$ cat src/rtl/instruction_loader_pkg.sv
// Shared types and constants for the instruction loader and the debug unit.
package instruction_loader_pkg;
    typedef enum logic [2:0] {
        ST_IDLE  = 3'd0,
        ST_RECV  = 3'd1,
        ST_WRITE = 3'd2,
        ST_DONE  = 3'd3,
        ST_ERROR = 3'd4
    } state_e;

    localparam int          BYTE_CNT_W = 2;
    localparam logic [31:0] HALT_WORD  = 32'h0000_0000;
endpackage

$ cat src/rtl/instruction_loader_word_assembler.sv
// Shifts received bytes MSB-first into an instruction word; flags the final byte slot.
module word_assembler
    import instruction_loader_pkg::*;
#(
    parameter int CANT_BITS_INSTRUCTION = 32,
    parameter int CANT_BITS_DATO_UART   = 8
) (
    input  logic                             i_clock,
    input  logic                             i_soft_reset,
    input  logic                             i_clear,
    input  logic                             i_load,
    input  logic [CANT_BITS_DATO_UART-1:0]   i_byte,
    output logic [CANT_BITS_INSTRUCTION-1:0] o_word,
    output logic                             o_last
);
    logic [CANT_BITS_INSTRUCTION-1:0] word_q, word_d;
    logic [BYTE_CNT_W-1:0]            cnt_q, cnt_d;

    always_comb begin
        word_d = word_q;
        cnt_d  = cnt_q;
        if (i_clear) begin
            word_d = '0;
            cnt_d  = '0;
        end else if (i_load) begin
            // Older bytes move toward the MSB, so byte 0 ends up in the top slot.
            word_d = {word_q[CANT_BITS_INSTRUCTION-CANT_BITS_DATO_UART-1:0], i_byte};
            cnt_d  = cnt_q + BYTE_CNT_W'(1);
        end
    end

    always_ff @(posedge i_clock or negedge i_soft_reset) begin
        if (!i_soft_reset) begin
            word_q <= '0;
            cnt_q  <= '0;
        end else begin
            word_q <= word_d;
            cnt_q  <= cnt_d;
        end
    end

    assign o_word = word_q;
    assign o_last = &cnt_q;
endmodule

$ cat src/rtl/instruction_loader.sv
// Loads a program byte-by-byte into instruction memory, stopping on HALT or address overflow.
module instruction_loader
    import instruction_loader_pkg::*;
#(
    parameter int CANT_BITS_INSTRUCTION = 32,
    parameter int CANT_BITS_DATO_UART   = 8,
    parameter int CANT_BITS_ADDR        = 11
) (
    input  logic                             i_clock,
    input  logic                             i_soft_reset,
    input  logic                             i_start,
    input  logic [CANT_BITS_DATO_UART-1:0]   i_rx_data,
    input  logic                             i_rx_valid,
    output logic                             o_mem_write_enable,
    output logic [CANT_BITS_ADDR-1:0]        o_mem_addr,
    output logic [CANT_BITS_INSTRUCTION-1:0] o_mem_data,
    output logic                             o_busy,
    output logic                             o_done,
    output logic                             o_error,
    output logic [CANT_BITS_ADDR:0]          o_instr_count
);
    localparam logic [CANT_BITS_ADDR-1:0] ADDR_MAX = '1;

    state_e                    state_q, state_d;
    logic [CANT_BITS_ADDR-1:0] addr_q, addr_d;
    logic [CANT_BITS_ADDR:0]   count_q, count_d;
    logic                      we_q, we_d, busy_q, busy_d, done_q, done_d, error_q, error_d;
    logic                      start_ok, load, last, is_halt;
    logic [CANT_BITS_INSTRUCTION-1:0] word;

    assign is_halt  = (word == CANT_BITS_INSTRUCTION'(HALT_WORD));
    assign start_ok = i_start && (state_q inside {ST_IDLE, ST_DONE, ST_ERROR});
    // A byte landing in the WRITE cycle starts the next word unless this word is HALT.
    assign load     = i_rx_valid && ((state_q == ST_RECV) || (state_q == ST_WRITE && !is_halt));

    word_assembler #(
        .CANT_BITS_INSTRUCTION(CANT_BITS_INSTRUCTION),
        .CANT_BITS_DATO_UART  (CANT_BITS_DATO_UART)
    ) u_asm (
        .i_clock     (i_clock),
        .i_soft_reset(i_soft_reset),
        .i_clear     (start_ok),
        .i_load      (load),
        .i_byte      (i_rx_data),
        .o_word      (word),
        .o_last      (last)
    );

    always_comb begin
        state_d = state_q;
        addr_d  = addr_q;
        count_d = count_q;
        case (state_q)
            ST_IDLE, ST_DONE, ST_ERROR: begin
                if (start_ok) begin
                    state_d = ST_RECV;
                    addr_d  = '0;
                    count_d = '0;
                end
            end
            ST_RECV:  if (load && last) state_d = ST_WRITE;
            ST_WRITE: begin
                count_d = count_q + 1'b1;
                if (is_halt)                  state_d = ST_DONE;
                else if (addr_q == ADDR_MAX)  state_d = ST_ERROR;
                else begin
                    addr_d  = addr_q + 1'b1;
                    state_d = ST_RECV;
                end
            end
            default:  state_d = ST_IDLE;
        endcase
        we_d    = (state_d == ST_WRITE);
        busy_d  = (state_d == ST_RECV) || (state_d == ST_WRITE);
        done_d  = (state_d == ST_DONE);
        error_d = (state_d == ST_ERROR);
    end

    always_ff @(posedge i_clock or negedge i_soft_reset) begin
        if (!i_soft_reset) begin
            state_q <= ST_IDLE;
            addr_q  <= '0;
            count_q <= '0;
            we_q    <= 1'b0;
            busy_q  <= 1'b0;
            done_q  <= 1'b0;
            error_q <= 1'b0;
        end else begin
            state_q <= state_d;
            addr_q  <= addr_d;
            count_q <= count_d;
            we_q    <= we_d;
            busy_q  <= busy_d;
            done_q  <= done_d;
            error_q <= error_d;
        end
    end

    assign o_mem_write_enable = we_q;
    assign o_mem_addr         = addr_q;
    assign o_mem_data         = word;
    assign o_busy             = busy_q;
    assign o_done             = done_q;
    assign o_error            = error_q;
    assign o_instr_count      = count_q;
endmodule

$ cat config.mk
export PLATFORM = asap7
export DESIGN_NAME = instruction_loader
export DESIGN_NICKNAME = d
export VERILOG_FILES = /design/src/rtl/instruction_loader_pkg.sv /design/src/rtl/instruction_loader_word_assembler.sv /design/src/rtl/instruction_loader.sv
export SDC_FILE = /design/constraint.sdc
export NUM_CORES = 1
export LEC_CHECK = 0
export ABC_CLOCK_PERIOD_IN_PS = 460
export BUFFER_PORTS_ARGS = -buffer_cell BUFx2_ASAP7_75t_R
export CAP_MARGIN = 10
export CORE_UTILIZATION = 35
export CORNER = TC
export CTS_CLUSTER_DIAMETER = 8
export DETAILED_ROUTE_END_ITERATION = 16
export PLACE_DENSITY = 0.62
export SLEW_MARGIN = 20
export SYNTH_ARGS = -nofsm -noshare
export SYNTH_HDL_FRONTEND = slang
export SYNTH_HIERARCHICAL = 1
export SYNTH_MINIMUM_KEEP_SIZE = 0
export SYNTH_SLANG_ARGS = --single-unit
$ cat constraint.sdc
# times in ps, capacitances in fF
create_clock -name i_clock -period 460 [get_ports i_clock]
set_clock_uncertainty 10 [all_clocks]
set_input_delay 92 -clock i_clock [delete_from_list [all_inputs] [get_ports i_clock]]
set_output_delay 92 -clock i_clock [all_outputs]
set_load 5 [all_outputs]
== After elaboration in Yosys (flattened, before gate mapping) ==
Index checks and enable logic that the tools add are counted.
W data, S select, Z words.
Cells by class
  equal/unequal tests: 12
  $add $sub $neg: 3
  reductions and logical operators: 16
  mux-type cells: 15
Operator list (number)
  $mux W32: 2
  $mux W11: 3
  $logic_not A32 Y1: 1
  $pmux W12 S2: 1
  $pmux W11 S2: 1
  $add A12 B1 Y12 const B: 1
  $eq A3 B2 Y1 const B: 4
  $mux W12: 1
  $mux W3: 4
  $add A11 B1 Y11 const B: 1
  $eq A11 B11 Y1 const B: 1
  $pmux W3 S3: 1
  $eq A3 B1 Y1 const B: 2
  $eq A3 B3 Y1 const B: 2
  $ne A2 B2 Y1 const B: 3
  $logic_and A1 B1 Y1: 4
  $mux W2: 2
  $reduce_and A2 Y1: 2
  $reduce_and A4 Y1: 1
  $reduce_bool A2 Y1: 2
  $logic_not A3 Y1: 1
  $reduce_bool A3 Y1: 1
  $reduce_or A3 Y1: 1
  $add A2 B1 Y2 const B: 1
  2 further kinds: 3
Word-level totals
  register bits after elaboration: 64
  output and inout port bits: 59

== Logic depth before layout (Yosys ltp) ==
Gate-level depths: netlist (run 1).
  depth after elaboration: 10
  depth in mapped cells: 12
  depth with buffers taken out: 10

== By module ==
Netlist (run 1), hierarchy kept.
Modules (own cells, without submodules)
  instruction_loader: times used 1, cells each 186, seq. area each 10.993 µm², area each 24.903 µm²
  word_assembler: times used 1, cells each 149, seq. area each 12.889 µm², area each 23.313 µm²

== Least setup slack after synthesis (run 1) ==
Ideal clock, no wire load.
  path kind: reg-to-reg
  from: register u_asm.word_q[5] (netlist: u_asm/o_word[5])
  to: register u_asm.word_q[14] (netlist: u_asm/o_word[14])
  setup slack: 61.5 ps
  clock period less this slack: 398.5 ps
  buffers on the path: 2
  stages on the path, launching flop included: 12
  arrival: 368.0 ps
  required time: 429.5 ps
  cells stage by stage: DFFASRHQNx1 -> INVx1 -> OR4x1 -> OR5x1 -> NOR2x1 -> AND2x2 -> NOR2x1 -> OA21x2 -> BUFx12f -> BUFx4f -> NAND2x1 -> OA211x2
On the way
  word-level cells in the longest chain between the ends: 6
RTL lines
  from (decl): RTL line instruction_loader_word_assembler.sv:16  | logic [CANT_BITS_INSTRUCTION-1:0] word_q, word_d;
  from (signal assigned): RTL line instruction_loader_word_assembler.sv:37  | word_q <= word_d;
  $logic_not A32 Y1: RTL line instruction_loader.sv:31  | assign is_halt = (word == CANT_BITS_INSTRUCTION'(HALT_WORD));
  $logic_not A1 Y1: RTL line instruction_loader.sv:34  | assign load = i_rx_valid && ((state_q == ST_RECV) || (state_q == ST_WRITE && !is_halt));
  $logic_and A1 B1 Y1: RTL line instruction_loader.sv:34
  $logic_or A1 B1 Y1: RTL line instruction_loader.sv:34
  $logic_and A1 B1 Y1: RTL line instruction_loader.sv:34
  via load: RTL line instruction_loader.sv:28  | logic start_ok, load, last, is_halt;
  $reduce_bool A2 Y1 (no line)
The timed path passes the listed nets, and every way through them passes these cells.
A chain may end at the register's enable or synchronous reset.

== Worst setup path after layout (run 1) ==
Same ends and word-level chain as after synthesis.

==> summary.txt, run 1 <==
Net Sw Frac: 44.0%
final critical-path setup slack: 51.3 ps
M4 demand-to-capacity share in global routing: 1.96%
Reg clk slew, reported paths: 21 ps
Vert. Die Dim: 13.7 um
status: finished clean
top cell type's share of synthesized area: 49.5%
number of buffers inserted by hold repair at cts: 0
number of gates resized after CTS: 0
worst slack on hold paths: 38.1 ps
setup_tns: 0 ps
number of vias after detailed routing: 3,444
final weighted congestion in routability-driven placement: 0.554
internal power contribution: 429 uW
M3 track demand over resource in global routing: 12.4%
worst slew pin tran: 188 ps
CTS tree: built
number of fillers in the final layout: 724
Post-synth top flop: DFFASRHQNx1
power density normalized to cell area: 13,000 nW/um^2
slew margin rel.: 41.2%
top cells by area in the synthesized netlist: DFFASRHQNx1 (50%), OA211x2 (8.2%), NAND2x1 (7.3%)
Worst Hold Class: in2async
required time reported for the critical path endpoint: 494 ps
net switching power figure: 336 uW
count of TritonRoute iterations in the first routing pass: 3
mapped cell area: 48.2 um^2
signal arrival time at the worst endpoint: 442 ps
kind of start point of the critical path: flip-flop
average routed wire per standard cell: 1.67 um
yosys synthesis warning count: 33
Static Leak: 40.1 nW
total detailed-routing wirelength: 937 um
Initial Utilization: 35.6%
Mapped Avg Cell Area: 0.144 um^2
number of maximum-capacitance constraint violations: 0
register share of total power: 33.7%
Max Clk Rate: 2450 MHz
pin count of the biggest net entering global routing: 35
antenna diode instance count: 0
combinational fraction of design power: 50.7%
standard-cell row count: 43
Clock Latency Late Sink: 62 ps
Netlist cell types: 33
Hold Fails Final Rpt: 0
count of buffers from port buffering: 70
number of ports placed on the die boundary: 71
total die area: 189 um^2
Yosys top cell by area: DFFASRHQNx1
worst-case setup slack after placement: 55.5 ps
max-slew violation count: 0
Total GRT Usage: 6.19%
top post-synthesis cells by count: INVx1 (65), DFFASRHQNx1 (63), NAND2x1 (40)
detailed-placement wirelength estimate: 694 um
Layout area overhead: 22.4%
clock period minus final worst setup slack: 409 ps
unrepaired setup endpoints after global routing: no
H-Tree Depth: 3
Post-CTS Setup Bufs: 0
number of CTS-inserted buffers: 9
x dimension of the die: 13.7 um
DR DRC count: 0
most frequently used cell type in the post-synthesis netlist: INVx1
core box area: 135 um^2
GRT busiest layer: M2
fraction of power consumed by the clock network: 15.6%
area of the multi-input gates: 19.2 um^2
share of synthesized area occupied by flip-flops and latches: 49.5%
number of nets at the end of the flow: 482
total of flip-flops plus latches after synthesis: 63
deepest clock path buffer count: 2
largest driver fanout on the critical path: 19
clk sinks: 63
element type at the critical path end: flip-flop
Reg area: 23.9 um^2
Detailed Route Iter0 Violations: 103
type of the worst setup path: reg2reg
M2 layer usage reported by global route: 13.3%
proportion of synthesized flip-flops having asynchronous set or reset: 100%
Final Cycle Share: 88.9%
Setup-failing EPs final: 0
wire length of the first global-routing pass: 1530 um
remaining antenna violation count after routing: 0
share of cells above drive strength 1: 33.3%
grt ovf: 0
IR Drop Worst-Case VDD: 2890 uV
via/cell ratio: 6.14
number of global-route vias before repair: 3,287
gate count after technology mapping: 335
CTS root buffer: BUFx4
[layer usage]
layer | routed length (um) | vias to the layer above | part of all wire (%)
M1 | - | 1321 | -
M2 | 365 | 1888 | 39
M3 | 465 | 172 | 50
M4 | 59 | 63 | 6.3
M5 | 47 | 0 | 5.0
M6 | 0 | 0 | 0
M7 | 0 | - | 0
[power groups by stage]
stage | Combinational [mW] | Sequential, mW | Clock (mW)
after floorplan | 0.327 | 0.257 | 0
after global placement | 0.388 | 0.261 | 0
after detailed placement | 0.389 | 0.262 | 0
after CTS | 0.390 | 0.258 | 0.120
after global routing | 0.405 | 0.261 | 0.126
final | 0.388 | 0.258 | 0.119
[final timing paths]
| path | from | end | slack (ps) | depth (start not counted) |
|---|---|---|---|---|
| max reg2reg | u_asm/o_word[5] | u_asm/o_word[14] | 51 | 10 |
| max in group asynchronous | i_soft_reset | o_instr_count[6] | 282 | 2 |
| min reg2reg | o_instr_count[7] | o_instr_count[7] | 50 | 1 |
| min in group i_clock | i_rx_valid | o_mem_write_enable | 41 | 2 |
| min | i_soft_reset | u_asm/o_word[2] | 38 | 1 |
| max | u_asm/o_word[5] | u_asm/o_word[14] | 51 | 10 |
[state kept, by name (all words and copies together) (netlist names)]
signal	count
u_asm/o_word	32
o_instr_count	12
o_mem_addr	11
state_q	2
u_asm/cnt_q	2
o_busy	1
o_done	1
o_error	1
o_mem_write_enable	1
[worst max-delay path: stages (launching register included)]
cell	delay (ps)
DFFASRHQNx1	71
INVx1	17
OR4x1	38
OR5x1	50
NOR2x1	17
AND2x2	26
NOR2x1	12
OA21x2	59
BUFx6f	43
NAND2x1	13
OA211x2	28
[kinds of logic (layout without fill, tap and decap cells)]
kind of cell / after synthesis / count (layout) / synth area share, %
AO/OA/AOI/OAI: 82 / 82 / 18.9
XOR/XNOR: 3 / 3 / 1.06
buffers and inverters: 82 / 161 / 10.5
flip-flops: 63 / 63 / 49.5
other: 2 / 63 / 0.181
AND/OR/NAND/NOR: 103 / 103 / 19.8
[layout by cell type (no fill, tap or decap), drive strengths merged, types with 4 or more instances in the layout]
cell type	count
AO21	19
OA21	10
AOI21	4
OAI21	8
OR5	4
BUF	90
NOR2	7
OA211	34
TIEHI	63
OR2	6
AND3	11
INV	71
DFFASRHQN	63
NAND2	40
AND2	7
OR4	13
OR3	12
[final cells by class]
class | instances | area share (%)
flip-flops and latches | 63 | 40.5
multi-input cells | 188 | 32.5
repair buffers | 78 | 10.0
inverters | 67 | 5.19
tie cells | 63 | 4.67
well taps | 86 | 4.25
clock buffers | 12 | 2.32
clock inverters | 4 | 0.568
[through the flow]
step | instances | area [um^2] | total power, mW | utilization, %
floorplan | 396 | 50.9 | 0.584 | -
global placement | 545 | 57.3 | 0.649 | 42.3
detailed placement | 545 | 57.3 | 0.651 | 42.3
CTS | 561 | 59.0 | 0.768 | 43.6
global route | 561 | 59.0 | 0.793 | 43.6
finish | 561 | 59.0 | 0.765 | 43.6
No activity file was read; power rests on OpenSTA's default activity.
==> run 2, diff against run 1 <==
- SYNTH_HIERARCHICAL: 1 -> unset
- SYNTH_MINIMUM_KEEP_SIZE: 0 -> unset
==> summary.txt, run 2 <==
status: finished clean
deepest clock path buffer count: 2
unrepaired setup endpoints after global routing: no
worst slack on hold paths: 33.8 ps
average routed wire per standard cell: 1.77 um
top post-synthesis cells by count: INVx1 (76), DFFASRHQNx1 (63), OAI22x1 (33)
number of ports placed on the die boundary: 71
Layout area overhead: 22.6%
Max Clk Rate: 2620 MHz
pin count of the biggest net entering global routing: 41
Post-CTS Setup Bufs: 0
element type at the critical path end: flip-flop
worst-case setup slack after placement: 80.7 ps
core box area: 131 um^2
total die area: 185 um^2
Detailed Route Iter0 Violations: 80
most frequently used cell type in the post-synthesis netlist: INVx1
share of synthesized area occupied by flip-flops and latches: 50.5%
antenna diode instance count: 0
top cell type's share of synthesized area: 50.5%
H-Tree Depth: 3
final weighted congestion in routability-driven placement: 0.523
wire length of the first global-routing pass: 1550 um
Critical path destination: o_mem_addr[7]
via/cell ratio: 6.31
Total GRT Usage: 6.67%
max reg flops: 32
Clock Latency Late Sink: 63 ps
finished layout cell area: 57.9 um^2
number of maximum-capacitance constraint violations: 0
number of CTS-inserted buffers: 9
total of flip-flops plus latches after synthesis: 63
Vert. Die Dim: 13.6 um
detailed-placement wirelength estimate: 701 um
setup_tns: 0 ps
Register-to-Register Path Depth: 6
clock period minus final worst setup slack: 381 ps
Netlist cell types: 25
final critical-path setup slack: 78.7 ps
cell area reported after detailed placement: 56.2 um^2
Yosys top cell by area: DFFASRHQNx1
CTS tree: built
Initial Utilization: 36.1%
grt ovf: 0
instance count along the most critical hold path: 3
power density normalized to cell area: 11,400 nW/um^2
mapped cell area: 47.3 um^2
dpl cells: 529
required time reported for the critical path endpoint: 495 ps
worst r2r dst: o_mem_addr[7]
clk sinks: 63
yosys synthesis warning count: 1
IR Drop Worst-Case VDD: 2280 uV
total detailed-routing wirelength: 967 um
type of the worst setup path: reg2reg
number of fillers in the final layout: 669
kind of start point of the critical path: flip-flop
Mapped Avg Cell Area: 0.146 um^2
CTS root buffer: BUFx4
signal arrival time at the worst endpoint: 417 ps
proportion of synthesized flip-flops having asynchronous set or reset: 100%
number of global-route vias before repair: 3,182
remaining antenna violation count after routing: 0
timing startpoint of the critical path: o_mem_addr[0]
DR DRC count: 0
launch point of the worst reg-to-reg path: o_mem_addr[0]
number of nets at the end of the flow: 468
Worst Hold Class: in2reg
Post-synth top flop: DFFASRHQNx1
number of buffers inserted by hold repair at cts: 0
most common cell after layout, fill and taps aside: INVx1
Setup-failing EPs final: 0
slew margin rel.: 43.5%
number of vias after detailed routing: 3,438
top cells by area in the synthesized netlist: DFFASRHQNx1 (51%), OAI22x1 (10%), INVx1 (7.0%)
x dimension of the die: 13.6 um
Final Total Pwr: 659 uW
Reg clk slew, reported paths: 22 ps
standard-cell row count: 42
Final Cycle Share: 82.9%
count of buffers from port buffering: 70
Static Leak: 39.5 nW
gate count after technology mapping: 323
count of TritonRoute iterations in the first routing pass: 3
number of gates resized after CTS: 0
worst slew pin tran: 181 ps
Core Util, Final: 44.2%
final instance count without filler cells: 545
worst setup slack for register-to-register paths: 79 ps
top library cells by usage in the layout, fill and taps aside: INVx1 (76), BUFx2 (71), DFFASRHQNx1 (63), TIEHIx1 (63), OAI22x1 (33)
Hold Fails Final Rpt: 0
max-slew violation count: 0
share of cells above drive strength 1: 25.8%
largest driver fanout on the critical path: 12
## run 2: critical path, stage by stage, from the launching register on
cell and delay [ps]:
DFFASRHQNx1 81, OR5x1 79, OR5x1 65, NAND2x1 24, OR2x2 45, AO221x1 36, OA21x2 22
## run 2: power breakdown
group | total [mW] | internal (mW) | switching [mW]
logic | 0.294 | 0.110 | 0.184
clock network | 0.120 | 0.0575 | 0.0625
registers | 0.245 | 0.185 | 0.0606
total | 0.659 | 0.352 | 0.307
## run 2: worst min path at each step
| stage | from | end | slack [ps] |
|---|---|---|---|
| 2_1_floorplan | o_instr_count[11] | o_instr_count[11] | 45 |
| 4_1_cts | i_rx_data[5] | u_asm.o_word[5] | 32 |
| 6_report | i_rx_data[5] | u_asm.o_word[5] | 34 |
| 5_1_grt | i_rx_data[5] | u_asm.o_word[5] | 29 |
| 3_5_place_dp | o_instr_count[11] | o_instr_count[11] | 48 |
| 3_3_place_gp | o_instr_count[11] | o_instr_count[11] | 46 |
## run 2: layout make-up
cell class / count / area (um^2) / share of cell area [%]
clock inverters: 4 / 0.335 / 0.579
well taps: 84 / 2.45 / 4.23
repair buffers: 77 / 5.83 / 10.1
flip-flops and latches: 63 / 23.9 / 41.2
clock buffers: 12 / 1.37 / 2.37
tie cells: 63 / 2.76 / 4.76
inverters: 76 / 3.32 / 5.74
multi-input cells: 166 / 18.0 / 31.0
## run 2: cell families after synthesis
family	synth area share (%)
and+or+nand+nor	13.8
DFF	50.5
buffers and inverters	11.3
other	0.0926
AOI/OAI and AO/OA	24.2
## run 2: metal layers
layer,routed length (um),global-route usage (%),up-vias
M2,376,15.2,1892
M5,39,2.56,0
M4,104,3.15,44
M1,-,-,1290
M6,0,0,0
M3,447,12.1,212
M7,0,0,-
==> run 3, diff against run 2 <==
- ABC_CLOCK_PERIOD_IN_PS: 460 -> 335
- PLACE_DENSITY: 0.62 -> 0.64
- clock period: 460 -> 335 ps (I/O delays scaled with it)
==> summary.txt, run 3 (synthesis results as in run 2) <==
max reg flops: 32
type of the worst setup path: reg2reg
IR Drop Worst-Case VDD: 4220 uV
final critical-path setup slack: 10.2 ps
routed length on M4: 105 um
Max Clk Rate: 3080 MHz
number of nets at the end of the flow: 515
status: finished clean
Detailed Route Iter0 Violations: 111
required time reported for the critical path endpoint: 371 ps
wire length of the first global-routing pass: 1670 um
CP peak stage delay: 63 ps
clock period minus final worst setup slack: 325 ps
final weighted congestion in routability-driven placement: 0.532
grt ovf: 0
Vert. Die Dim: 13.6 um
CTS tree: built
Clock Latency Late Sink: 63 ps
total detailed-routing wirelength: 1040 um
kind of start point of the critical path: flip-flop
Layout area overhead: 31.9%
Core Util, Final: 47.6%
via/cell ratio: 6.04
Post-CTS Setup Bufs: 0
kind of cell adding the most delay to the critical path: simple AND/OR/NAND/NOR gates
antenna diode instance count: 0
count of buffering cells on the critical path with inverters included: 1
count of TritonRoute iterations in the first routing pass: 4
slew margin rel.: 61.6%
worst-case setup slack after placement: 15.5 ps
dpl cells: 576
largest driver fanout on the critical path: 8
Static Leak: 47.8 nW
number of CTS-inserted buffers: 9
number of vias after detailed routing: 3,578
number of ports placed on the die boundary: 71
Setup-failing EPs final: 0
CP cell instances: AND4x1 -> AND5x1 -> AND4x1 -> BUFx3 -> OR2x2 -> AO221x1 -> OA21x2
H-Tree Depth: 3
unrepaired setup endpoints after global routing: no
element type at the critical path end: flip-flop
pin count of the biggest net entering global routing: 38
most common cell after layout, fill and taps aside: INVx1
Hold Fails Final Rpt: 0
total die area: 185 um^2
Worst Hold Class: in2async
number of buffers inserted by hold repair at cts: 0
x dimension of the die: 13.6 um
critical-path cell with the highest stage delay: DFFASRHQNx1
number of global-route vias before repair: 3,411
power density normalized to cell area: 15,700 nW/um^2
average routed wire per standard cell: 1.75 um
top library cells by usage in the layout, fill and taps aside: INVx1 (76), BUFx2 (71), DFFASRHQNx1 (63), TIEHIx1 (63), BUFx3 (49)
number of maximum-capacitance constraint violations: 0
Initial Utilization: 36.1%
share of cells above drive strength 1: 32.7%
count of buffers from port buffering: 70
remaining antenna violation count after routing: 0
detailed-placement wirelength estimate: 783 um
clk sinks: 63
M3 routed WL: 509 um
core box area: 131 um^2
deepest clock path buffer count: 2
M2 wire length: 396 um
Total GRT Usage: 7.19%
DR DRC count: 0
standard-cell row count: 42
crit-path most repeated cell: AND4x1
Reg clk slew, reported paths: 21 ps
signal arrival time at the worst endpoint: 361 ps
final instance count without filler cells: 592
Final Cycle Share: 97.0%
number of gates resized after CTS: 0
max-slew violation count: 0
CTS root buffer: BUFx4
Final Total Pwr: 981 uW
worst slew pin tran: 123 ps
worst slack on hold paths: 10.3 ps
-- run 3: final timing paths --
path	startpoint	endpoint	slack, ps	depth (start not counted)
worst max-delay path	u_asm.o_word[1]	o_mem_addr[7]	10	7
worst min-delay path	i_soft_reset	u_asm.o_word[3]	10	1
worst max register to register	u_asm.o_word[1]	o_mem_addr[7]	10	7
worst min register to register	o_instr_count[11]	o_instr_count[11]	47	1
max in group asynchronous	i_soft_reset	o_instr_count[10]	212	2
min in group i_clock	i_rx_data[2]	u_asm.o_word[2]	10	3
-- run 3: metal layers --
layer	part of all wire [%]	GRT usage [%]
M7	0	0
M6	0	0
M5	2.3	1.87
M4	10	3.61
M3	49	14.2
M2	38	15.6
-- run 3: final cells by class --
cell class / instances / area [um^2]
multi-input cells: 166 / 18.0
flip-flops and latches: 63 / 23.9
clock buffers: 12 / 1.40
tie cells: 63 / 2.76
fillers: 709 / 68.7
clock inverters: 4 / 0.321
repair buffers: 124 / 10.2
inverters: 76 / 3.32
well taps: 84 / 2.45
-- run 3: power breakdown --
| group | internal (mW) | switching, mW | total (mW) |
|---|---|---|---|
| logic | 0.213 | 0.314 | 0.526 |
| registers | 0.253 | 0.0368 | 0.290 |
| clock network | 0.0810 | 0.0837 | 0.165 |
-- run 3: per-stage QoR --
| step | instance area (um^2) | setup TNS, ps |
|---|---|---|
| 6_report | 62.3 | 0 |
| 5_1_grt | 62.3 | 0 |
| 4_1_cts | 62.3 | 0 |
| 3_5_place_dp | 60.6 | 0 |
| 3_3_place_gp | 60.6 | 0 |
| 2_1_floorplan | 50.0 | -250 |
-- run 3: worst register-to-register path: stages (launching register included) --
cell and delay, ps:
DFFASRHQNx1 63, AND4x1 34, AND5x1 43, AND4x1 42, BUFx3 30, OR2x2 33
AO221x1 33, OA21x2 22
